`src/rtl/int_alu_fu_pkg.sv`:
```
// Shared types for the integer ALU functional unit: the alu_op_t opcode
// enum and a helper that classifies branch opcodes.
package int_alu_fu_pkg;

    localparam int unsigned ALU_OP_W = 4;

    typedef enum logic [ALU_OP_W-1:0] {
        OP_ADD  = 4'd0,
        OP_SUB  = 4'd1,
        OP_SLT  = 4'd2,
        OP_SLTU = 4'd3,
        OP_BEQ  = 4'd4,
        OP_BNE  = 4'd5,
        OP_BLT  = 4'd6,
        OP_BGE  = 4'd7,
        OP_BLTU = 4'd8,
        OP_BGEU = 4'd9
    } alu_op_t;

    // Branch opcodes produce a zero result and a condition bit
    function automatic logic is_branch(alu_op_t op);
        return op inside {OP_BEQ, OP_BNE, OP_BLT, OP_BGE, OP_BLTU, OP_BGEU};
    endfunction

endpackage

```
`src/rtl/alu_core.sv`:
```
// Combinational add/sub/compare core.
// Ports: op (alu_op_t), rs1/rs2 (XLEN operands) -> result_c (XLEN),
// br_taken_c (branch condition, 0 for non-branches).
// All compares come from one subtraction: signed less-than is
// negative ^ overflow, unsigned less-than is the borrow out of rs1 - rs2.
module alu_core
    import int_alu_fu_pkg::*;
#(
    parameter int unsigned XLEN = 32
) (
    input  alu_op_t          op,
    input  logic [XLEN-1:0]  rs1,
    input  logic [XLEN-1:0]  rs2,
    output logic [XLEN-1:0]  result_c,
    output logic             br_taken_c
);

    logic [XLEN:0]   diff_ext;
    logic [XLEN-1:0] sum;
    logic [XLEN-1:0] diff;
    logic            zero;
    logic            negative;
    logic            overflow;
    logic            borrow;
    logic            lt_s;
    logic            lt_u;

    // Flag generation from rs1 + ~rs2 + 1; the extra bit is the carry out
    always_comb begin
        sum      = rs1 + rs2;
        diff_ext = {1'b0, rs1} + {1'b0, ~rs2} + (XLEN+1)'(1);
        diff     = diff_ext[XLEN-1:0];
        borrow   = ~diff_ext[XLEN];
        zero     = (diff == '0);
        negative = diff[XLEN-1];
        overflow = (rs1[XLEN-1] != rs2[XLEN-1]) && (diff[XLEN-1] != rs1[XLEN-1]);
        lt_s     = negative ^ overflow;
        lt_u     = borrow;
    end

    // Result and branch-condition select; undefined opcodes fall back to ADD
    always_comb begin
        result_c   = sum;
        br_taken_c = 1'b0;
        case (op)
            OP_SUB:  result_c   = diff;
            OP_SLT:  result_c   = XLEN'(lt_s);
            OP_SLTU: result_c   = XLEN'(lt_u);
            OP_BEQ:  br_taken_c = zero;
            OP_BNE:  br_taken_c = ~zero;
            OP_BLT:  br_taken_c = lt_s;
            OP_BGE:  br_taken_c = ~lt_s;
            OP_BLTU: br_taken_c = lt_u;
            OP_BGEU: br_taken_c = ~lt_u;
            default: result_c   = sum;
        endcase
        if (is_branch(op)) begin
            result_c = '0;
        end
    end

endmodule

```
`src/rtl/int_alu_fu.sv`:
```
// Pipelined integer ALU functional unit with valid/ready issue and
// valid/yumi retirement towards the CDB.
// Ports: clk, reset (sync, active-high); issue side valid_in, ready, op,
// rs1, rs2, rob_tag; result side valid_out, yumi_in, out_rob, out_result,
// out_br_taken, out_from_mem (always 0).
// Optional macro ALU_FLUSH_EN adds input flush, which empties the pipe at
// the next edge and blocks acceptance in that cycle.
// The result is computed combinationally at issue and then carried through
// STAGES (1..4) valid-qualified register stages; out_* are the last stage.
module int_alu_fu
    import int_alu_fu_pkg::*;
#(
    parameter int unsigned XLEN   = 32,
    parameter int unsigned ROB_W  = 4,
    parameter int          STAGES = 2
) (
    input  logic             clk,
    input  logic             reset,
    input  logic             valid_in,
    output logic             ready,
    input  alu_op_t          op,
    input  logic [XLEN-1:0]  rs1,
    input  logic [XLEN-1:0]  rs2,
    input  logic [ROB_W-1:0] rob_tag,
    output logic             valid_out,
    input  logic             yumi_in,
`ifdef ALU_FLUSH_EN
    input  logic             flush,
`endif
    output logic [ROB_W-1:0] out_rob,
    output logic [XLEN-1:0]  out_result,
    output logic             out_br_taken,
    output logic             out_from_mem
);

    localparam int LAST = STAGES - 1;

    logic             flush_w;
    logic             accept;
    logic [XLEN-1:0]  alu_result;
    logic             alu_br_taken;
    logic [STAGES-1:0] stage_valid;
    logic [STAGES-1:0] stage_br;
    logic [STAGES-1:0] stage_en;
    logic [ROB_W-1:0] stage_rob [STAGES];
    logic [XLEN-1:0]  stage_res [STAGES];

`ifdef ALU_FLUSH_EN
    assign flush_w = flush;
`else
    assign flush_w = 1'b0;
`endif

    alu_core #(
        .XLEN (XLEN)
    ) u_alu_core (
        .op         (op),
        .rs1        (rs1),
        .rs2        (rs2),
        .result_c   (alu_result),
        .br_taken_c (alu_br_taken)
    );

    // Stage i may load when it is empty or its contents move on; the last
    // stage moves on only when the CDB takes the result
    always_comb begin
        logic adv;
        stage_en       = '0;
        adv            = ~stage_valid[LAST] | yumi_in;
        stage_en[LAST] = adv;
        for (int i = STAGES - 2; i >= 0; i--) begin
            adv         = ~stage_valid[i] | adv;
            stage_en[i] = adv;
        end
    end

    assign ready  = stage_en[0] & ~flush_w;
    assign accept = valid_in & ready;

    for (genvar i = 0; i < STAGES; i++) begin : g_stage
        logic             valid_q;
        logic             valid_d;
        logic             br_q;
        logic             br_d;
        logic [ROB_W-1:0] rob_q;
        logic [ROB_W-1:0] rob_d;
        logic [XLEN-1:0]  res_q;
        logic [XLEN-1:0]  res_d;
        logic             in_valid;
        logic             in_br;
        logic [ROB_W-1:0] in_rob;
        logic [XLEN-1:0]  in_res;

        if (i == 0) begin : g_head
            assign in_valid = accept;
            assign in_br    = alu_br_taken;
            assign in_rob   = rob_tag;
            assign in_res   = alu_result;
        end else begin : g_link
            assign in_valid = stage_valid[i-1];
            assign in_br    = stage_br[i-1];
            assign in_rob   = stage_rob[i-1];
            assign in_res   = stage_res[i-1];
        end

        // Hold while stalled; flush drops every in-flight op
        always_comb begin
            valid_d = valid_q;
            br_d    = br_q;
            rob_d   = rob_q;
            res_d   = res_q;
            if (flush_w) begin
                valid_d = 1'b0;
            end else if (stage_en[i]) begin
                valid_d = in_valid;
                br_d    = in_br;
                rob_d   = in_rob;
                res_d   = in_res;
            end
        end

        always_ff @(posedge clk) begin
            if (reset) begin
                valid_q <= 1'b0;
                br_q    <= 1'b0;
                rob_q   <= '0;
                res_q   <= '0;
            end else begin
                valid_q <= valid_d;
                br_q    <= br_d;
                rob_q   <= rob_d;
                res_q   <= res_d;
            end
        end

        assign stage_valid[i] = valid_q;
        assign stage_br[i]    = br_q;
        assign stage_rob[i]   = rob_q;
        assign stage_res[i]   = res_q;
    end

    assign valid_out    = stage_valid[LAST];
    assign out_rob      = stage_rob[LAST];
    assign out_result   = stage_res[LAST];
    assign out_br_taken = stage_br[LAST];
    assign out_from_mem = 1'b0;

endmodule
```
`config.mk`:
```
export PLATFORM = ihp-sg13g2
export DESIGN_NAME = int_alu_fu
export DESIGN_NICKNAME = d
export VERILOG_FILES = /design/src/rtl/int_alu_fu_pkg.sv /design/src/rtl/alu_core.sv /design/src/rtl/int_alu_fu.sv
export SDC_FILE = /design/constraint.sdc
export NUM_CORES = 1
export LEC_CHECK = 0
export BUFFER_PORTS_ARGS = -buffer_cell sg13g2_buf_4
export CORE_MARGIN = 22
export CORE_UTILIZATION = 43
export CTS_BUF_LIST = sg13g2_buf_4 sg13g2_buf_8
export DETAILED_ROUTE_END_ITERATION = 10
export GPL_ROUTABILITY_DRIVEN = 1
export PLACE_DENSITY = 0.63
export SLEW_MARGIN = 5
export SYNTH_ARGS = -nofsm -noshare
export SYNTH_HDL_FRONTEND = slang
export SYNTH_HIERARCHICAL = 1
export SYNTH_SLANG_ARGS = --single-unit
```
`constraint.sdc`:
```
create_clock -name clk -period 3.21 [get_ports clk]
set_input_delay 0.642 -clock clk [delete_from_list [all_inputs] [get_ports clk]]
set_output_delay 0.642 -clock clk [all_outputs]
set_load 0.03 [all_outputs]
```
==> summary.txt, run 1 <==
Power and ir drop
  • Register share of total power: 49.1%
  • Switching share of total power: 25.3%
  • Total leakage power: 0.902 µW
  • Combinational Power Share: 28.6%
  • Net switching power: 715 µW
  • Clock power frac: 22.3%
  • Worst vdd ir: 0.00223 V
  • Cell-internal power: 2120 µW
  • Power Dens Cells: 163 nW/µm²

Worst setup path
  • Setup crit start kind: input port
  • Crit end category: flip-flop
  • R2R setup slack: 1.85 ns
  • Setup crit start: rs2[0]
  • CP arrival: 3.51 ns
  • CP Max Fanout: 4
  • Reg2Reg Depth: 6
  • Crit Reg-Reg Startpoint: g_stage[0].valid_q
  • Worst EP required: 3.32 ns
  • Critical path class: in2reg
  • R2R Path End: g_stage[0].res_q[8]

Die
  • Die Height: 220 µm
  • Tap cells: 0
  • Row count: 46
  • Initial Util: 43.7%
  • Die area: 48,600 µm²
  • Core area: 30,600 µm²
  • Die width: 220 µm
  • Io pins: 116

Timing
  • Hold Vio Cnt, Final: 0
  • Pins over their fanout limit: 1
  • Worst Slack Setup Final: -0.190 ns
  • Fin. max-slew vios: 0
  • Fin crit period: 3.40 ns
  • Fmax: 294 MHz
  • Final setup fails: 3
  • Hold_ws: 0.295 ns
  • Clk_skew: 0.00406 ns
  • RSZ-0062 raised after global routing: yes
  • Slew @ Worst Pin: 0.328 ns
  • Relative slew slack: 86.9%
  • Final period util: 106%

Place
  • HPWL Detailed: 26.2 mm
  • Placed Instances: 1,441
  • Place WS: -0.423 ns
  • Port Buf Inserts: 114
  • GP Congestion: 0.534

Routing
  • Routed WL: 31.9 mm
  • Metal4 WL: 1.02 mm
  • DRT Pass-1 Iters: 5
  • Via Count: 8,598
  • DRC errors left: 0
  • Initial drt markers: 424
  • DR WL/cell: 21.4 µm
  • Metal2 wire length: 15.6 mm
  • WL Metal3: 15.4 mm
  • Vias/cell: 5.77
  • Antenna viol nets, final: 0

Worst hold path
  • HP Class: reg2reg
  • Hold Crit Endpoint: out_result[3]
  • HP Start: out_result[3]
  • WHS Path Cells: 2

Global route
  • Largest net degree at the start of global routing: 17
  • Initial antenna violation count: 0
  • GRT Total Usage: 8.64%
  • First-pass GRT wire length: 50.3 mm
  • Vias in the first global route: 8,603
  • Total grt overflow: 0

Clock tree
  • CTS Sinks: 76
  • H-tree levels: 4
  • Root Buffer: buf_8
  • Clk buf depth: 2
  • CTS tree: done
  • CTS buffer count: 17
  • Reg clk slew, reported paths: 0.03 ns
  • Worst skew pair latency: 0.23 ns

Synthesis
  • Post-synthesis cell type count: 36
  • Synth warn: 4
  • Cell area after synthesis: 13,400 µm²
  • Syn Area/Cell: 12.0 µm²
  • Yosys reg bits: 76
  • Mapped Cells: 1,118
  • Seq/Total Area, Yosys: 27.8%

Run status
  • Outcome: finished with violations
  • Violated checks: max-fanout violations, negative setup slack

Cells and area
  • Storage element area: 3720 µm²
  • Inserted Diodes: 0
  • Share of layout cells above drive strength 1: 13.1%
  • Area grow syn2layout: 29.7%
  • Nets: 1,564
  • Multi-input gate area: 8650 µm²
  • Fillers: 1,868
  • Final cell count without fillers: 1,490

Run
  • Max cap viols: 0
-- through the flow --
step	instance area [µm²]	utilization (%)	setup TNS, ns	power, µW
finish	17400	56.7	-0.273	2830
global route	17400	56.7	-1.23	2980
CTS	16900	55.3	0	2810
detailed placement	16400	53.4	-2.59	2150
global placement	16400	53.4	-2.41	2150
floorplan	13900	-	0	1880
-- cell usage after synthesis, drive strengths merged --
cell	instances	share of area [%]
and3	14	1.3
nor2b	31	2.2
a22oi	34	2.8
inv	49	2.0
nor2	91	4.9
and4	5	0.54
nand3b	7	0.66
xor2	22	2.4
and2	17	1.2
tielo	1	0.054
nor3	39	2.8
a21oi	130	8.8
buf	105	7.3
mux2	4	0.54
nand2b	37	2.5
dfrbpq	76	28
or2	10	0.68
or3	6	0.57
a21o	22	2.1
or4	8	0.87
a221oi	24	2.6
o21ai	84	5.7
xnor2	29	3.1
nand3	59	4.0
nand2	183	9.9
nor4	18	1.6
nand4	12	0.98
tiehi	1	0.054
-- final cells by class --
class / count / area share, %
Clock buffer: 17 / 2.31
Inverter: 49 / 1.54
Clock inverter: 4 / 0.125
Timing Repair Buffer: 381 / 21.5
Sequential cell: 76 / 21.5
Multi-Input combinational cell: 886 / 49.8
Tie cell: 77 / 3.22
-- placed cells by master, fill, tap and decap left out, types with 6 or more instances in the layout --
| cell type | netlist | routed |
|---|---|---|
| nand2_1 | 183 | 182 |
| nand3b_1 | 7 | 7 |
| a221oi_1 | 24 | 24 |
| nor2b_1 | 29 | 28 |
| nor3_1 | 37 | 27 |
| nand3_1 | 59 | 59 |
| and3_1 | 13 | 13 |
| xor2_1 | 22 | 22 |
| nor4_2 | 2 | 13 |
| tiehi | 1 | 76 |
| or4_1 | 8 | 8 |
| buf_4 | 4 | 114 |
| buf_8 | 8 | 19 |
| nor2_1 | 91 | 90 |
| inv_1 | 49 | 53 |
| a21oi_1 | 130 | 121 |
| nand2b_1 | 37 | 37 |
| or3_1 | 6 | 6 |
| nand4_1 | 12 | 12 |
| dfrbpq_1 | 76 | 76 |
| a21o_1 | 22 | 22 |
| a21oi_2 | 0 | 9 |
| o21ai_1 | 84 | 84 |
| a22oi_1 | 34 | 34 |
| nor3_2 | 2 | 12 |
| buf_1 | 79 | 244 |
| and2_1 | 17 | 16 |
| buf_2 | 13 | 19 |
| xnor2_1 | 29 | 29 |
| or2_1 | 10 | 10 |
-- worst max-delay path: stages --
cell	delay (ns)
buf_16	0.06
nor2b_2	0.08
a221oi_1	0.24
nor3_2	0.09
o21ai_1	0.15
a221oi_1	0.11
buf_2	0.12
buf_8	0.08
or4_1	0.26
nand3_1	0.08
and4_1	0.18
a221oi_1	0.09
buf_2	0.11
buf_1	0.08
nor4_2	0.13
nor4_2	0.08
buf_1	0.09
or4_1	0.19
nand4_1	0.05
nand4_1	0.19
and3_1	0.13
or4_1	0.21
nand2_2	0.04
a21oi_2	0.05
-- sequential cells by signal, summed over array words and instances (netlist names) --
| register | cells |
|---|---|
| out_result | 32 |
| g_stage.valid_q | 1 |
| g_stage.br_q | 1 |
| out_rob | 4 |
| g_stage.rob_q | 4 |
| g_stage.res_q | 32 |
| valid_out | 1 |
| out_br_taken | 1 |
-- how the worst max path moves through the flow --
stage | end | slack [ns]
detailed placement | g_stage[0].res_q[31] | -0.42
floorplan | g_stage[0].br_q | 0.009
CTS | g_stage[0].br_q | 0.001
global placement | g_stage[0].res_q[31] | -0.40
finish | g_stage[0].br_q | -0.19
global route | g_stage[0].br_q | -0.35
-- routing by layer --
metal   track usage (%)  share of wire [%]
Metal4            0.156                3.2
Metal5                0                  0
Metal2             19.9                 49
Metal3             15.1                 48
-- power groups by stage --
| stage | clock network, µW | logic (µW) | registers, µW |
|---|---|---|---|
| 6_report | 631 | 809 | 1390 |
| 5_1_grt | 683 | 896 | 1400 |
| 4_1_cts | 646 | 768 | 1390 |
| 3_5_place_dp | 0 | 752 | 1400 |
| 3_3_place_gp | 0 | 745 | 1400 |
| 2_1_floorplan | 0 | 467 | 1420 |
-- what timing repair did --
action | CTS | global route
hold buffers | 0 | 0
setup endpoints to repair | 6 | 11
setup buffers | 11 | 17
pin swaps | 15 | 42
resized for setup | 8 | 37
-- cell families (layout without fill, tap and decap cells) --
family                 after synthesis  after routing  share of synthesized area, %
flip-flops                          76             76                          27.8
AND/OR/NAND/NOR                    537            537                          34.7
other                                2             77                         0.108
buffers and inverters              154            451                          9.34
AO/OA/AOI/OAI                      294            294                          22.0
multiplexers                         4              4                         0.542
XOR/XNOR                            51             51                          5.53
Note: power is estimated with default switching activity, not from simulation.
==> inputs of run 2 (changes only) <==
--- a/config.mk
+++ b/config.mk
@@ -7,11 +7,11 @@
 export LEC_CHECK = 0
 export BUFFER_PORTS_ARGS = -buffer_cell sg13g2_buf_4
 export CORE_MARGIN = 22
-export CORE_UTILIZATION = 43
+export CORE_UTILIZATION = 50
 export CTS_BUF_LIST = sg13g2_buf_4 sg13g2_buf_8
 export DETAILED_ROUTE_END_ITERATION = 10
 export GPL_ROUTABILITY_DRIVEN = 1
-export PLACE_DENSITY = 0.63
+export PLACE_DENSITY = 0.74
 export SLEW_MARGIN = 5
 export SYNTH_ARGS = -nofsm -noshare
 export SYNTH_HDL_FRONTEND = slang
==> summary.txt, run 2 (same netlist as run 1, synthesis figures left out) <==
Run status
  • Outcome: finished with violations
  • Violated checks: max-fanout violations

Timing
  • Relative slew slack: 87.3% (+0.38 points)
  • Final period util: 99.1% (-6.9 points)
  • RSZ-0062 raised after global routing: yes
  • Fin crit period: 3.18 ns (-0.220 ns)
  • Final setup fails: 0 (-3)
  • Fmax: 314 MHz (+6.9%)
  • Fin. max-slew vios: 0 (unchanged)
  • Worst Slack Setup Final: 0.0298 ns (+0.220 ns)
  • TNS Setup: 0 ns (+0.273 ns)
  • Slew @ Worst Pin: 0.319 ns (-0.00961 ns)
  • Pins over their fanout limit: 1 (unchanged)
  • Hold Vio Cnt, Final: 0 (unchanged)
  • Clk_skew: 0.00353 ns (-0.000537 ns)

Routing
  • Routed WL: 30.3 mm (-5.2%)
  • Antenna viol nets, final: 0 (unchanged)
  • DR WL/cell: 20.9 µm (-2.6%)
  • DRT Pass-1 Iters: 4 (-1)
  • WL Metal3: 14.1 mm (-8.4%)
  • Via Count: 8,230 (-4.3%)
  • Initial drt markers: 435 (+2.6%)
  • Metal2 wire length: 15.7 mm (+0.67%)
  • Vias/cell: 5.68 (-1.6%)
  • Metal4 WL: 531 µm (-48%)
  • DRC errors left: 0 (unchanged)

Power and ir drop
  • Power Dens Cells: 165 nW/µm² (+1.0%)
  • Total leakage power: 0.670 µW (-26%)
  • Worst vdd ir: 0.00231 V (+3.9%)

Clock tree
  • H-tree levels: 4 (unchanged)
  • CTS tree: done
  • CTS buffer count: 17 (unchanged)
  • Clk buf depth: 2 (unchanged)
  • Reg clk slew, reported paths: 0.03 ns (about the same)
  • Worst skew pair latency: 0.23 ns (about the same)
  • Root Buffer: buf_8
  • CTS Sinks: 76 (unchanged)

Worst setup path
  • Reg2Reg Depth: 7 (+1)
  • Setup crit start kind: input port
  • Crit Reg-Reg Startpoint: valid_out
  • Crit end category: flip-flop
  • CP Max Fanout: 4 (unchanged)
  • CP cell instances: buf_16, nor2b_2, a221oi_1, nor3_2, o21ai_1, a221oi_1, buf_2, or4_1, buf_1, a22oi_1, or3_1, a221oi_1, buf_2, nor4_2, nor4_2, or4_1, nand4_1, nand4_1, buf_1, nor3_2, or4_1, nand2_2, a21oi_1
  • Worst path bufs/invs: 5 (-1)
  • Critical path class: in2reg
  • Slowest cell on crit path: or4_1
  • CP arrival: 3.28 ns (-0.23 ns)
  • R2R Path End: g_stage[0].res_q[27]
  • CP delay by family, top: simple AND/OR/NAND/NOR gates
  • Worst EP required: 3.31 ns (about the same)
  • Largest stage delay, worst path: 0.23 ns (-0.03 ns)
  • R2R setup slack: 1.83 ns (-0.02 ns)

Place
  • Placed Instances: 1,418 (-1.6%)
  • GP Congestion: 0.528 (-1.1%)
  • HPWL Detailed: 25.3 mm (-3.7%)
  • Port Buf Inserts: 114 (unchanged)
  • Place WS: -0.261 ns (+0.162 ns)

Cells and area
  • Inserted Diodes: 0 (unchanged)
  • Most frequent cells in the layout: buf_1 (211), nand2_1 (182), a21oi_1 (127)
  • Final cell count without fillers: 1,450 (-2.7%)
  • Share of layout cells above drive strength 1: 12.3% (-0.81 points)
  • Fillers: 1,534 (-18%)
  • Area grow syn2layout: 26.7%
  • Storage element area: 3720 µm² (unchanged)
  • Nets: 1,524 (-2.6%)
  • Most common cell after layout, fill and taps aside: buf_1
  • Multi-input gate area: 8580 µm² (-0.78%)

Worst hold path
  • HP Start: out_result[2]
  • Hold Crit Endpoint: out_result[2]
  • WHS Path Cells: 2 (unchanged)
  • HP Class: reg2reg

Die
  • Die area: 43,100 µm² (-11%)
  • Core area: 26,500 µm² (-13%)
  • Die Height: 208 µm (-5.8%)
  • Die width: 208 µm (-5.8%)
  • Row count: 43 (-6.5%)
  • Initial Util: 50.4% (+6.8 points)
  • Io pins: 116 (unchanged)
  • Tap cells: 0 (unchanged)

Global route
  • Initial antenna violation count: 0 (unchanged)
  • Vias in the first global route: 8,417 (-2.2%)
  • GRT Total Usage: 9.31% (+0.67 points)
  • Largest net degree at the start of global routing: 17 (unchanged)
  • First-pass GRT wire length: 48.3 mm (-4.0%)
  • Total grt overflow: 0 (unchanged)

Run
  • Max cap viols: 0 (unchanged)
==> run 2: cell count changes in the layout (fill, tap and decap cells not counted), moves of 2 or more <==
cell | previous run | this run
buf_1 | 244 | 211
a21oi_1 | 121 | 127
a21oi_2 | 9 | 3
nor3_1 | 27 | 32
nor3_2 | 12 | 7
buf_2 | 19 | 15
buf_8 | 19 | 17
==> run 2: worst min-delay path: cells and delay by family (launching register included) <==
family / cells / cell delay [ns]
simple gates: 1 / 0.04
flops: 1 / 0.18
compound gates: 1 / 0.05
==> run 2: final cells by class <==
type                            count  share of cell area, %
Multi-Input combinational cell    886                   50.6
Clock buffer                       17                   2.37
Timing Repair Buffer              341                   20.0
Inverter                           49                   1.58
Tie cell                           77                   3.30
Sequential cell                    76                   22.0
Clock inverter                      4                  0.128
==> run 2: metrics by stage <==
step / total power, µW / instance area [µm²] / hold WS, ns / util [%]
global placement: 2130 / 16200 / 0.281 / 61.0
floorplan: 1880 / 13900 / 0.275 / -
detailed placement: 2140 / 16200 / 0.285 / 61.0
global route: 2930 / 17000 / 0.309 / 63.9
finish: 2790 / 17000 / 0.291 / 63.9
CTS: 2780 / 16600 / 0.295 / 62.7
==> run 2: worst max path at each step <==
stage,startpoint,slack [ns],end,cells past startpoint
after global routing,rs2[6],-0.17,g_stage[0].br_q,24
after global placement,rs2[6],-0.20,g_stage[0].br_q,20
after floorplan,rs1[2],0.009,g_stage[0].br_q,20
final,rs2[0],0.03,g_stage[0].br_q,23
after detailed placement,rs2[0],-0.26,g_stage[0].res_q[31],22
after CTS,rs1[5],-0.0005,g_stage[0].res_q[29],21
==> run 2: repair_timing <==
| action | CTS | global route |
|---|---|---|
| hold buffers | 0 | 0 |
| gates resized for setup | 0 | 30 |
| cloned | 0 | 0 |
| pin swaps | 3 | 36 |
| setup endpoints to repair | 3 | 11 |
| setup buffers | 4 | 7 |
==> run 2: power breakdown <==
group	switching (µW)	internal (µW)	total, µW
registers	22.6	1370	1390
clock network	240	388	629
logic	435	339	774
total	698	2090	2790
==> run 2: per-layer routing <==
layer	global-route usage (%)	vias to the layer above	part of all wire [%]
Metal1	-	4481	-
Metal2	22.2	3607	52
Metal3	15.8	142	46
Metal4	0	0	1.8
Metal5	0	-	0
